### config.mk
export PLATFORM = asap7
export DESIGN_NAME = depacketizer_4
export DESIGN_NICKNAME = d
export VERILOG_FILES = /design/src/rtl/depacketizer_4.sv
export SDC_FILE = /design/constraint.sdc
export NUM_CORES = 1
export LEC_CHECK = 0
export ABC_AREA = 1
export CORE_UTILIZATION = 68
export CORNER = BC
export CTS_CLUSTER_SIZE = 20
export DETAILED_ROUTE_END_ITERATION = 8
export DONT_BUFFER_PORTS = 1
export GPL_TIMING_DRIVEN = 0
export PLACE_DENSITY = 0.87
export SKIP_CTS_REPAIR_TIMING = 1
export SYNTH_ARGS = -nofsm -noshare
export SYNTH_HDL_FRONTEND = slang
export SYNTH_SLANG_ARGS = --single-unit
### constraint.sdc
# times in ps, capacitances in fF
create_clock -name clk -period 420 [get_ports clk]
set_input_delay 63 -clock clk [delete_from_list [all_inputs] [get_ports clk]]
set_output_delay 63 -clock clk [all_outputs]
set_load 1 [all_outputs]
### src/rtl/depacketizer_4.sv
// ---------------------------------------------------------------------------
// depacketizer_4
//   Receive side of the 4-flit packetizer. Takes flits one per cycle from a
//   router ejection port, checks head/tail framing, reassembles the payload
//   and presents {data, dst, vc} on a registered valid/ready output.
//
// Ports
//   clk            clock
//   rst            asynchronous active-high reset
//   flit_in        flit: [FW-1]=valid [FW-2]=head [FW-3]=tail, then vc,
//                  then (head only) dst, then payload MSB-first
//   flit_valid_in  flit_in valid
//   flit_ready_out flit accepted when flit_valid_in & flit_ready_out
//   data_out       reassembled payload
//   dst_out        dst field of the head flit
//   vc_out         vc field of the head flit
//   valid_out      output word valid
//   ready_in       downstream ready
//   err_out        one-cycle pulse after a framing error
//
// Build option
//   DEPACK_VC_CHECK_EN : flits whose vc differs from ASSIGNED_VC are
//                        discarded with err_out; vc_out is tied to
//                        ASSIGNED_VC.
// ---------------------------------------------------------------------------
module depacketizer_4 #(
    parameter int ADDRESS_WIDTH    = 4,
    parameter int VC_ADDRESS_WIDTH = 1,
    parameter int WIDTH_PKT        = 36,
    parameter int WIDTH_DATA       = 12,
    parameter int ASSIGNED_VC      = 0
) (
    input  logic                        clk,
    input  logic                        rst,
    input  logic [WIDTH_PKT/4-1:0]      flit_in,
    input  logic                        flit_valid_in,
    output logic                        flit_ready_out,
    output logic [WIDTH_DATA-1:0]       data_out,
    output logic [ADDRESS_WIDTH-1:0]    dst_out,
    output logic [VC_ADDRESS_WIDTH-1:0] vc_out,
    output logic                        valid_out,
    input  logic                        ready_in,
    output logic                        err_out
);

    localparam int FW  = WIDTH_PKT / 4;
    localparam int AW  = ADDRESS_WIDTH;
    localparam int VCW = VC_ADDRESS_WIDTH;
    localparam int WD  = WIDTH_DATA;
    localparam int P1  = FW - 3 - AW - VCW;
    localparam int PN  = FW - 3 - VCW;
    localparam int SW  = P1 + 3 * PN;
    localparam int NUM_FLITS = (P1 >= WD)          ? 1 :
                               (P1 + PN >= WD)     ? 2 :
                               (P1 + 2 * PN >= WD) ? 3 : 4;
    localparam int CW  = 3;
    localparam logic [CW-1:0] NF = CW'(NUM_FLITS);

`ifdef DEPACK_VC_CHECK_EN
    localparam logic [VCW-1:0] AVC    = VCW'(ASSIGNED_VC);
    localparam logic [VCW-1:0] VC_RST = AVC;
`else
    localparam logic [VCW-1:0] VC_RST = '0;
`endif

    typedef enum logic [1:0] {
        IDLE = 2'd0,
        BODY = 2'd1,
        FULL = 2'd2
    } state_t;

    state_t            state_q;
    logic [CW-1:0]     cnt_q;
    logic [SW-1:0]     s_q;
    logic [AW-1:0]     pkt_dst_q;
    logic [VCW-1:0]    pkt_vc_q;
    logic [WD-1:0]     data_q;
    logic [AW-1:0]     dst_q;
    logic [VCW-1:0]    vc_q;
    logic              valid_q;
    logic              err_q;

    // Flit field decode
    logic              f_valid;
    logic              f_head;
    logic              f_tail;
    logic [VCW-1:0]    f_vc;
    logic [AW-1:0]     f_dst;
    logic [VCW-1:0]    head_vc;
    logic              vc_bad;

    assign f_valid = flit_in[FW-1];
    assign f_head  = flit_in[FW-2];
    assign f_tail  = flit_in[FW-3];
    assign f_vc    = flit_in[FW-4 -: VCW];
    assign f_dst   = flit_in[FW-4-VCW -: AW];

`ifdef DEPACK_VC_CHECK_EN
    assign vc_bad  = (f_vc != AVC);
    assign head_vc = AVC;
`else
    logic unused_cfg;
    assign unused_cfg = (ASSIGNED_VC != 0);
    assign vc_bad  = 1'b0;
    assign head_vc = f_vc;
`endif

    logic accept;
    logic take;
    logic reject;
    logic out_hs;
    state_t st_eff;
    logic [CW-1:0] cnt_inc;

    assign flit_ready_out = (state_q != FULL) | ready_in;
    assign accept  = flit_valid_in & flit_ready_out;
    assign take    = accept & f_valid & ~vc_bad;
    assign reject  = accept & f_valid & vc_bad;
    assign out_hs  = (state_q == FULL) & ready_in;
    assign cnt_inc = cnt_q + CW'(1);

    // A FULL-state handshake frees the output in the same cycle, so an
    // incoming flit is judged as if the FSM were already back in IDLE.
    assign st_eff  = out_hs ? IDLE : state_q;

    // Next reassembly vectors: a head starts a fresh vector with P1 at the
    // top; body flit k lands at its fixed slot below earlier fields.
    logic [SW-1:0] s_head_d;
    logic [SW-1:0] s_body_d;

    always_comb begin
        s_head_d = '0;
        s_head_d[SW-1 -: P1] = flit_in[P1-1:0];
        s_body_d = s_q;
        for (int unsigned k = 0; k < 3; k++) begin
            if (cnt_q == CW'(k + 1)) begin
                s_body_d[SW-1-P1-k*PN -: PN] = flit_in[PN-1:0];
            end
        end
    end

    always_ff @(posedge clk or posedge rst) begin
        if (rst) begin
            state_q   <= IDLE;
            cnt_q     <= '0;
            s_q       <= '0;
            pkt_dst_q <= '0;
            pkt_vc_q  <= VC_RST;
            data_q    <= '0;
            dst_q     <= '0;
            vc_q      <= VC_RST;
            valid_q   <= 1'b0;
            err_q     <= 1'b0;
        end else begin
            err_q <= 1'b0;

            if (out_hs) begin
                valid_q <= 1'b0;
                state_q <= IDLE;
            end

            if (reject) begin
                err_q <= 1'b1;
            end else if (take) begin
                if (f_head) begin
                    // Head in BODY abandons the partial packet and restarts.
                    if (st_eff == BODY) begin
                        err_q <= 1'b1;
                    end
                    pkt_dst_q <= f_dst;
                    pkt_vc_q  <= head_vc;
                    s_q       <= s_head_d;
                    cnt_q     <= CW'(1);
                    if (f_tail) begin
                        if (NUM_FLITS == 1) begin
                            state_q <= FULL;
                            valid_q <= 1'b1;
                            data_q  <= s_head_d[SW-1 -: WD];
                            dst_q   <= f_dst;
                            vc_q    <= head_vc;
                            cnt_q   <= '0;
                        end else begin
                            err_q   <= 1'b1;
                            state_q <= IDLE;
                            cnt_q   <= '0;
                        end
                    end else begin
                        state_q <= BODY;
                    end
                end else if (st_eff == BODY) begin
                    s_q   <= s_body_d;
                    cnt_q <= cnt_inc;
                    if (f_tail && cnt_inc == NF) begin
                        state_q <= FULL;
                        valid_q <= 1'b1;
                        data_q  <= s_body_d[SW-1 -: WD];
                        dst_q   <= pkt_dst_q;
                        vc_q    <= pkt_vc_q;
                        cnt_q   <= '0;
                    end else if (f_tail || cnt_inc >= NF) begin
                        err_q   <= 1'b1;
                        state_q <= IDLE;
                        cnt_q   <= '0;
                    end
                end else if (st_eff == IDLE) begin
                    err_q <= 1'b1;
                end
            end
        end
    end

    assign data_out  = data_q;
    assign dst_out   = dst_q;
    assign vc_out    = vc_q;
    assign valid_out = valid_q;
    assign err_out   = err_q;

endmodule
==> flow_summary_export.csv, run 1 <==
group,metric,value,unit
outcome,status,"finished clean",
sta,tightest_slew,248.1,ps
cells_and_area,multi_input_area,18.21,um^2
sta,hold_viol,0,
placed_design,io_buffer_count,0,
critical_path,cpLargestDelayFamily,"flip-flops",
hold_path,hp-start,"flit_in[5]",
synthesis,synthSimpleGateAreaFrac,0.3163,
floorplanning,core-area,53.54,um^2
floorplanning,die_y,9.395,um
route,drtIter0Drc,11,
synthesis,synth-seq-cells,40,
synthesis,synth_compound_area_frac,0.1690,
synthesis,synth_comb_area_leader,"simple AND/OR/NAND/NOR gates",
synthesis,ys_warn_count,1,
cts,cts_sinks,40,
route,via_per_inst,6.038,
cells_and_area,final-seq-area,15.16,um^2
critical_path,crit_arrival,150,ps
critical_path,r2r_start,"state_q[0]",
cts,path_clk_slew,28,ps
route,wl_m4,58,um
route,drcViolationCount,0,
hold_path,whs_path_depth,2,
cells_and_area,drive_gt1_frac,0.1388,
global_routing,grt_pass1_vias,2113,
sta,fin_worst_skew,4.007,ps
synthesis,syn_area_per_cell,0.1378,um^2
floorplanning,num_rows,27,
critical_path,end_kind,"primary output",
critical_path,r2r_slack,221,ps
global_routing,grt_max_degree,41,
cts,clk_latency,39,ps
cells_and_area,layout.nets,329,
critical_path,rr_worst_depth,7,
power_and_ir_drop,cellPowerDensity,7715,mW/mm^2
cts,clockRootBuffer,"BUFx2",
critical_path,slowest_stage,"DFFASRHQNx1",
power_and_ir_drop,ir_drop,0.002263,V
power_and_ir_drop,power_leakage,20.61,nW
critical_path,crit_buf_inv,1,
global_routing,overflow,0,
global_routing,grt_pass1_wl,1000,um
synthesis,netlist_area,37.19,um^2
sta,setup_tns,0,ps
route,via_count,2240,
synthesis,synthXorXnorAreaFrac,0.004312,
synthesis,syn_inst,270,
job,cap_viol_max_count,0,
floorplanning,die_area,88.27,um^2
sta,relSlewSlack,0.2245,
sta,fin_crit_sh,0.5066,
critical_path,worstSetupPathType,"register to primary output",
sta,fmax,4.700,GHz
sta,fin_crit,212.8,ps
cts,clk_path_buf_depth,2,
cts,cts_htree_levels,2,
critical_path,crit_chain,"INVx4 > NOR2x1 > NAND2x1",
critical_path,worstReg2RegEnd,"data_out[0]",
sta,hold_slack,20.03,ps
placed_design,place_congestion,0.5368,
route,first_pass_iters,3,
floorplanning,start_util,0.6947,
global_routing,grtUsageTotal,0.09048,
synthesis,synthAdderAreaFrac,0,
hold_path,worstHoldPathType,"primary input to register",
hold_path,hold_end,"pkt_vc_q",
sta,rsz0062_at_grt,"false",
synthesis,seq_area_frac_synth,0.4077,
sta,setup_viol,0,
cells_and_area,diodes,0,
route,wirelength,597,um
synthesis,yosysUniqueCellTypes,23,
critical_path,cp_max_fo,4,
floorplanning,die_w,9.395,um
route,top_layer_used,"M5",
critical_path,critPathRequiredTime,357,ps
route,antenna_left,0,
sta,slew_violations,0,
route,wl_m3,295,um
cells_and_area,n_fill_cell,292,
cts,cts_tree,"done",
cells_and_area,synthToLayoutAreaGrowth,11.52,%
route,wl_per_cell,1.609,um
floorplanning,io_pins,33,
critical_path,worst_path_largest_cell_delay,66,ps
route,wl_m2,213,um
critical_path,start_kind,"register",
cts,cts_buffers,5,
placed_design,hpwl,448,um
## worst register-to-register path: cells and delay by family, from the launching register on
kind	cells	stage delay, ps
buffers and inverters	2	39
flip-flops	1	66
AND/OR/NAND/NOR	5	81
## registers in the layout (all words and copies together) (netlist names)
| register | count |
|---|---|
| cnt_q | 2 |
| data_out | 12 |
| dst_out | 4 |
| err_out | 1 |
| pkt_dst_q | 4 |
| pkt_vc_q | 1 |
| s_q | 12 |
| state_q | 2 |
| valid_out | 1 |
| vc_out | 1 |
## metal layers
metal	up-vias	track usage
M2	1225	0.2006
M6	0	0
M1	865	-
M3	125	0.1832
M4	25	0.02841
M5	0	0.03019
M7	-	0
## placed cells by master, fill, tap and decap left out, drive strengths merged
master / count
OAI21: 36
INV: 50
DFFASRHQN: 40
AND2: 1
BUF: 18
AOI21: 13
NAND3: 10
NAND2: 72
AO21: 3
OA21: 3
NOR2: 29
TIEHI: 40
XOR2: 1
NOR3: 1
## cells by family after synthesis
kind of cell / Yosys count
compound gates: 55
other cells: 1
flops: 40
simple gates: 113
xor+xnor: 1
buf+inv: 60
## stage by stage
| step | setup WS, ps | area (um^2) | std cells | util | power (mW) |
|---|---|---|---|---|---|
| 2_1_floorplan | 241.1 | 38.90 | 309 | - | 0.2082 |
| 3_3_place_gp | 229.0 | 40.47 | 363 | 0.7560 | 0.2158 |
| 3_5_place_dp | 229.4 | 40.47 | 363 | 0.7560 | 0.2168 |
| 4_1_cts | 207.1 | 41.48 | 371 | 0.7748 | 0.3210 |
| 5_1_grt | 201.6 | 41.48 | 371 | 0.7748 | 0.3300 |
| 6_report | 207.2 | 41.48 | 371 | 0.7748 | 0.3200 |
## Yosys cell counts, drive strengths merged
library cell   n  area share
AND2           1      0.0024
AO21           3      0.0071
AOI21         13       0.041
BUF           10       0.039
DFFASRHQN     40        0.41
INV           50       0.063
NAND2         72        0.18
NAND3         10       0.047
NOR2          29       0.076
NOR3           1      0.0078
OA21           3      0.0082
OAI21         36        0.11
TIEHI          1      0.0012
XOR2           1      0.0043
## worst max path at each step
stage | depth (start not counted) | slack [ps] | end | from
finish | 3 | 207 | flit_ready_out | state_q[0]
global route | 3 | 202 | flit_ready_out | state_q[0]
CTS | 3 | 207 | flit_ready_out | state_q[0]
detailed placement | 7 | 229 | data_out[0] | state_q[0]
global placement | 7 | 229 | data_out[4] | state_q[0]
floorplan | 6 | 241 | dst_out[0] | flit_in[7]
## cell type report
class | count | area share
buffer | 10 | 0.03480
sequential | 40 | 0.3656
tie | 40 | 0.04218
multi-input combinational | 169 | 0.4390
inverter | 50 | 0.05624
clock buffer | 8 | 0.02425
tap | 54 | 0.03796
## power by group
part | switching (mW) | internal (mW)
clock | 0.0472 | 0.0589
sequential | 0.00738 | 0.106
combinational | 0.0710 | 0.0297
total | 0.126 | 0.194
Note: power is estimated with default switching activity, not from simulation.
==> run 2: changes to the inputs <==
--- a/config.mk
+++ b/config.mk
@@ -6,13 +6,13 @@
 export NUM_CORES = 1
 export LEC_CHECK = 0
 export ABC_AREA = 1
-export CORE_UTILIZATION = 68
+export CORE_UTILIZATION = 57
 export CORNER = BC
 export CTS_CLUSTER_SIZE = 20
 export DETAILED_ROUTE_END_ITERATION = 8
 export DONT_BUFFER_PORTS = 1
 export GPL_TIMING_DRIVEN = 0
-export PLACE_DENSITY = 0.87
+export PLACE_DENSITY = 0.78
 export SKIP_CTS_REPAIR_TIMING = 1
 export SYNTH_ARGS = -nofsm -noshare
 export SYNTH_HDL_FRONTEND = slang
==> constraint.sdc (replaced) <==
# times in ps, capacitances in fF
create_clock -name clk -period 170 [get_ports clk]
set_input_delay 25.5 -clock clk [delete_from_list [all_inputs] [get_ports clk]]
set_output_delay 25.5 -clock clk [all_outputs]
set_load 1 [all_outputs]
==> run 2 against run 1 <==
Compared with the run above: the flow now finishes with violations (setup timing); first-iteration DRC count up 9.1%; final cell count rose by 11%; combinational power grew to 3.1 times the previous value; die area rose by 15%; worst hold slack worse by 19 ps; global-route usage is 0.95 points lower; design area rose by 8.8%; core utilization is 5.9 points lower; clock skew is 0.35 ps lower; sequential cell count is the same; sequential power grew 140%; largest cell class unchanged; largest power group is now combinational cells.
==> flow_summary_export.csv, run 2 (synthesis gave the netlist of run 1 again) <==
group,metric,value,unit
sta,slew_violations,0,
power_and_ir_drop,ir_drop,0.004646,V
floorplanning,die_w,10.08,um
placed_design,placed_area,40.65,um^2
global_routing,grt_pass1_wl,1028,um
placed_design,place_congestion,0.5417,
cts,path_clk_slew,28,ps
floorplanning,io_pins,33,
cells_and_area,postLayoutCellArea,45.11,um^2
global_routing,overflow,0,
outcome,violations,"setup timing",
cells_and_area,layout_common_cells,"NAND2x1, INVx1, DFFASRHQNx1, TIEHIx1, OAI21x1",
power_and_ir_drop,report.power.total,760.1,uW
global_routing,grt_max_degree,41,
sta,setup_viol,22,
critical_path,slowest_stage,"DFFASRHQNx1",
placed_design,hpwl,455.7,um
cts,cts_tree,"done",
cells_and_area,synthToLayoutAreaGrowth,21.28,%
sta,rsz0062_at_grt,"true",
floorplanning,die_y,10.08,um
power_and_ir_drop,cellPowerDensity,16850,mW/mm^2
sta,hold_viol,0,
sta,tightest_slew,248.7,ps
global_routing,grt_pass1_vias,2137,
sta,fin_crit,181.5,ps
sta,fin_worst_skew,3.657,ps
route,first_pass_iters,3,
cts,clk_latency,40,ps
critical_path,cp_max_fo,8,
cells_and_area,diodes,0,
hold_path,worstHoldPathType,"primary input to register",
floorplanning,start_util,0.5904,
cells_and_area,layout.nets,366,
critical_path,worstSetupPathType,"register to register",
route,wl_per_cell,1.646,um
power_and_ir_drop,power_leakage,24.72,nW
sta,worst_slack,-11.46,ps
cells_and_area,drive_gt1_frac,0.2627,
route,via_per_inst,5.876,
route,via_count,2421,
cts,cts_htree_levels,2,
sta,fmax,5.511,GHz
critical_path,crit_arrival,209,ps
sta,fin_crit_sh,1.067,
cts,cts_sinks,40,
critical_path,critPathRequiredTime,197,ps
cells_and_area,final_common_cell,"NAND2x1",
outcome,status,"finished with violations",
cts,cts_buffers,5,
placed_design,io_buffer_count,0,
route,antenna_left,0,
critical_path,cpMostUsedCell,"NAND2x2",
floorplanning,die_area,101.5,um^2
critical_path,worst_path_largest_cell_delay,57,ps
floorplanning,num_rows,29,
critical_path,start_kind,"register",
sta,relSlewSlack,0.2230,
cts,clockRootBuffer,"BUFx2",
global_routing,grtUsageTotal,0.08101,
job,cap_viol_max_count,0,
route,drtIter0Drc,12,
critical_path,end_kind,"register",
critical_path,crit_chain,"BUFx3 > NAND2x2 > NOR2x2 > NAND3x2 > BUFx6f > NAND2x1 > NAND2x2",
route,drcViolationCount,0,
floorplanning,core-area,63.00,um^2
route,wirelength,678,um
cts,clk_path_buf_depth,2,
==> run 2: through the flow <==
stage / worst slack, ps / util / TNS (ps) / hold WS [ps] / cells
floorplan: -6.870 / - / -61.65 / 27.19 / 309
global placement: -19.86 / 0.6452 / -373.8 / 27.50 / 367
detailed placement: -20.92 / 0.6452 / -405.0 / 27.91 / 367
CTS: -26.09 / 0.6545 / -594.5 / -19.10 / 375
global route: -14.97 / 0.7160 / -276.1 / 0.2420 / 412
finish: -11.46 / 0.7160 / -150.2 / 0.6811 / 412
==> run 2: path summary, 6_finish.rpt <==
check,from,to,slack [ps],depth (start not counted)
max,state_q[1],data_out[4],-11,7
min,flit_in[3],s_q[13],0.7,4
max reg2reg,state_q[1],data_out[4],-11,7
min reg2reg,s_q[5],s_q[5],47,3
max in group asynchronous,rst,s_q[9],98,1
min in group asynchronous,rst,data_out[6],33,1
==> run 2: area by class of cell <==
cell class | instances | area [um^2]
tap | 58 | 1.691
tie | 40 | 1.750
multi-input combinational | 169 | 18.91
sequential | 40 | 15.16
fill | 343 | 17.89
inverter | 50 | 2.347
clock inverter | 3 | 0.2187
buffer | 10 | 1.545
clock buffer | 5 | 0.3645
timing repair buffer | 37 | 3.120
==> run 2: critical path, delay by kind of cell, from the launching register on <==
family        cells  cell delay [ps]
buf+inv           2               43
flops             1               57
simple gates      5               63
==> run 2: metal layers <==
metal	vias to the layer above	global-route usage	wire, um
M5	0	0.02240	22
M3	118	0.1626	356
M4	25	0.02352	66
M1	938	-	-
M2	1340	0.1866	233
M6	0	0	0
M7	-	0	0
==> run 2: power breakdown <==
part           switching [mW]  total [mW]  leakage, nW  internal [mW]
sequential             0.0142       0.276         4.14          0.261
clock                   0.126       0.176        0.364         0.0500
combinational           0.198       0.309         20.2          0.111
==> run 3: changes to the inputs <==
--- a/config.mk
+++ b/config.mk
@@ -6,11 +6,12 @@
 export NUM_CORES = 1
 export LEC_CHECK = 0
 export ABC_AREA = 1
-export CORE_UTILIZATION = 57
+export BUFFER_PORTS_ARGS = -buffer_cell BUFx2_ASAP7_75t_R
+export CAP_MARGIN = 20
+export CORE_UTILIZATION = 53
 export CORNER = BC
 export CTS_CLUSTER_SIZE = 20
 export DETAILED_ROUTE_END_ITERATION = 8
-export DONT_BUFFER_PORTS = 1
 export GPL_TIMING_DRIVEN = 0
 export PLACE_DENSITY = 0.78
 export SKIP_CTS_REPAIR_TIMING = 1
==> run 3 against run 2 <==
Compared with the run above: the run still ends with setup timing unresolved; clock power rose by 51%; non-clock buffer count rose by 25; maximum frequency rose by 2.9%; largest cell class unchanged; final cell count rose by 6.6%; largest power group unchanged; design area rose by 5.1%; via count rose by 4.8%; core utilization fell by 1.2 points.
==> flow_summary_export.csv, run 3 (synthesis gave the netlist of run 1 again) <==
group,metric,value,unit
critical_path,start_kind,"register",
cts,cts_htree_levels,2,
critical_path,cp-endpoint,"data_out[4]",
global_routing,grt_max_degree,22,
critical_path,rr_worst_depth,7,
sta,hold_slack,2.609,ps
critical_path,critPathRequiredTime,197,ps
floorplanning,die_w,10.38,um
cells_and_area,final_common_cell,"NAND2x1",
cts,clk_latency,40,ps
critical_path,crit_start,"state_q[1]",
global_routing,grt_pass1_vias,2258,
route,drtIter0Drc,8,
cells_and_area,diodes,0,
critical_path,r2r_slack,-6,ps
floorplanning,io_pins,33,
critical_path,crit_arrival,203,ps
global_routing,grtUsageTotal,0.07608,
cts,cts_buffers,5,
placed_design,dp_slack,-20.43,ps
route,via_count,2536,
global_routing,overflow,0,
floorplanning,die_y,10.38,um
cells_and_area,layout_common_cells,"NAND2x1, INVx1, BUFx2, DFFASRHQNx1, TIEHIx1",
placed_design,hpwl,489.6,um
power_and_ir_drop,power_leakage,26.77,nW
route,first_pass_iters,2,
cells_and_area,postLayoutCellArea,47.40,um^2
route,wirelength,667,um
sta,tightest_slew,135.2,ps
cts,cts_tree,"done",
hold_path,worstHoldPathType,"primary input to register",
sta,setup_viol,12,
cells_and_area,drive_gt1_frac,0.2982,
sta,fmax,5.671,GHz
critical_path,worstReg2RegEnd,"data_out[4]",
placed_design,place_congestion,0.5303,
cts,path_clk_slew,27,ps
sta,fin_worst_skew,3.734,ps
sta,slew_violations,0,
route,wl_m2,247,um
power_and_ir_drop,cellPowerDensity,17930,mW/mm^2
critical_path,r2r_start,"state_q[1]",
sta,worst_slack,-6.349,ps
cells_and_area,synthToLayoutAreaGrowth,27.44,%
route,drcViolationCount,0,
sta,fin_crit,176.3,ps
floorplanning,die_area,107.7,um^2
cts,clk_path_buf_depth,2,
cts,clockRootBuffer,"BUFx2",
floorplanning,num_rows,30,
route,wl_m3,350,um
job,cap_viol_max_count,0,
sta,hold_viol,0,
route,via_per_inst,5.777,
critical_path,end_kind,"register",
critical_path,cp_max_fo,10,
cells_and_area,layout.nets,391,
route,wl_per_cell,1.519,um
cells_and_area,n_fill_cell,359,
sta,fin_crit_sh,1.037,
placed_design,io_buffer_count,31,
route,wl_m4,48,um
floorplanning,core-area,67.36,um^2
outcome,violations,"setup timing",
placed_design,placed_area,43.23,um^2
cts,cts_sinks,40,
critical_path,worstSetupPathType,"register to register",
sta,relSlewSlack,0.5774,
global_routing,grt_pass1_wl,1047,um
route,antenna_left,0,
outcome,status,"finished with violations",
sta,rsz0062_at_grt,"true",
floorplanning,start_util,0.5522,
power_and_ir_drop,ir_drop,0.006038,V
## run 3: cell types whose count changed in the layout (fill, tap and decap cells not counted), moves of 3 or more
| cell | change |
|---|---|
| NAND2x1 | +6 |
| INVx3 | -4 |
| BUFx12 | +3 |
| BUFx2 | +19 |
| NAND2x2 | -6 |
| BUFx3 | +4 |
## run 3: routing by layer
layer,track usage,part of all wire
M4,0.02157,0.072
M6,0,0
M3,0.1524,0.52
M2,0.1739,0.37
M5,0.02360,0.031
M7,0,0
## run 3: worst min-delay path by stage
stage	start	to	cells past startpoint
finish	flit_in[1]	pkt_dst_q[0]	3
global route	flit_in[1]	pkt_dst_q[0]	3
CTS	flit_in[5]	pkt_vc_q	3
detailed placement	flit_in[5]	pkt_vc_q	3
global placement	flit_in[5]	pkt_vc_q	3
floorplan	flit_in[1]	pkt_dst_q[0]	2
## run 3: power by group
part	leakage (nW)	internal, mW	switching [mW]
sequential	4.14	0.261	0.0117
combinational	21.8	0.109	0.202
clock	0.826	0.146	0.119
total	26.8	0.516	0.333
## run 3: critical path, cell delays in order, from the launching register on
cell and delay, ps:
DFFASRHQNx1 55, BUFx3 20, NAND2x2 11, NOR2x2 10, NAND3x2 21, BUFx12f 20, NAND2x1 11, NAND2x2 10
## run 3: cell type report
| cell class | instances | area [um^2] | area share |
|---|---|---|---|
| well taps | 60 | 1.750 | 0.03691 |
| plain buffers | 10 | 1.487 | 0.03137 |
| flip-flops and latches | 40 | 15.16 | 0.3199 |
| repair buffers | 62 | 5.263 | 0.1110 |
| multi-input cells | 169 | 18.62 | 0.3928 |
| clock buffers | 8 | 1.006 | 0.02122 |
| tie cells | 40 | 1.750 | 0.03691 |
| inverters | 50 | 2.362 | 0.04983 |
## run 3: metrics by stage
step / power, mW / TNS [ps] / utilization / cells
finish: 0.8497 / -44.96 / 0.7037 / 439
global placement: 0.5523 / -355.0 / 0.6379 / 400
floorplan: 0.5161 / -61.65 / - / 309
detailed placement: 0.5572 / -395.8 / 0.6418 / 401
global route: 0.8739 / -120.3 / 0.7037 / 439
CTS: 0.8158 / -565.8 / 0.6567 / 409
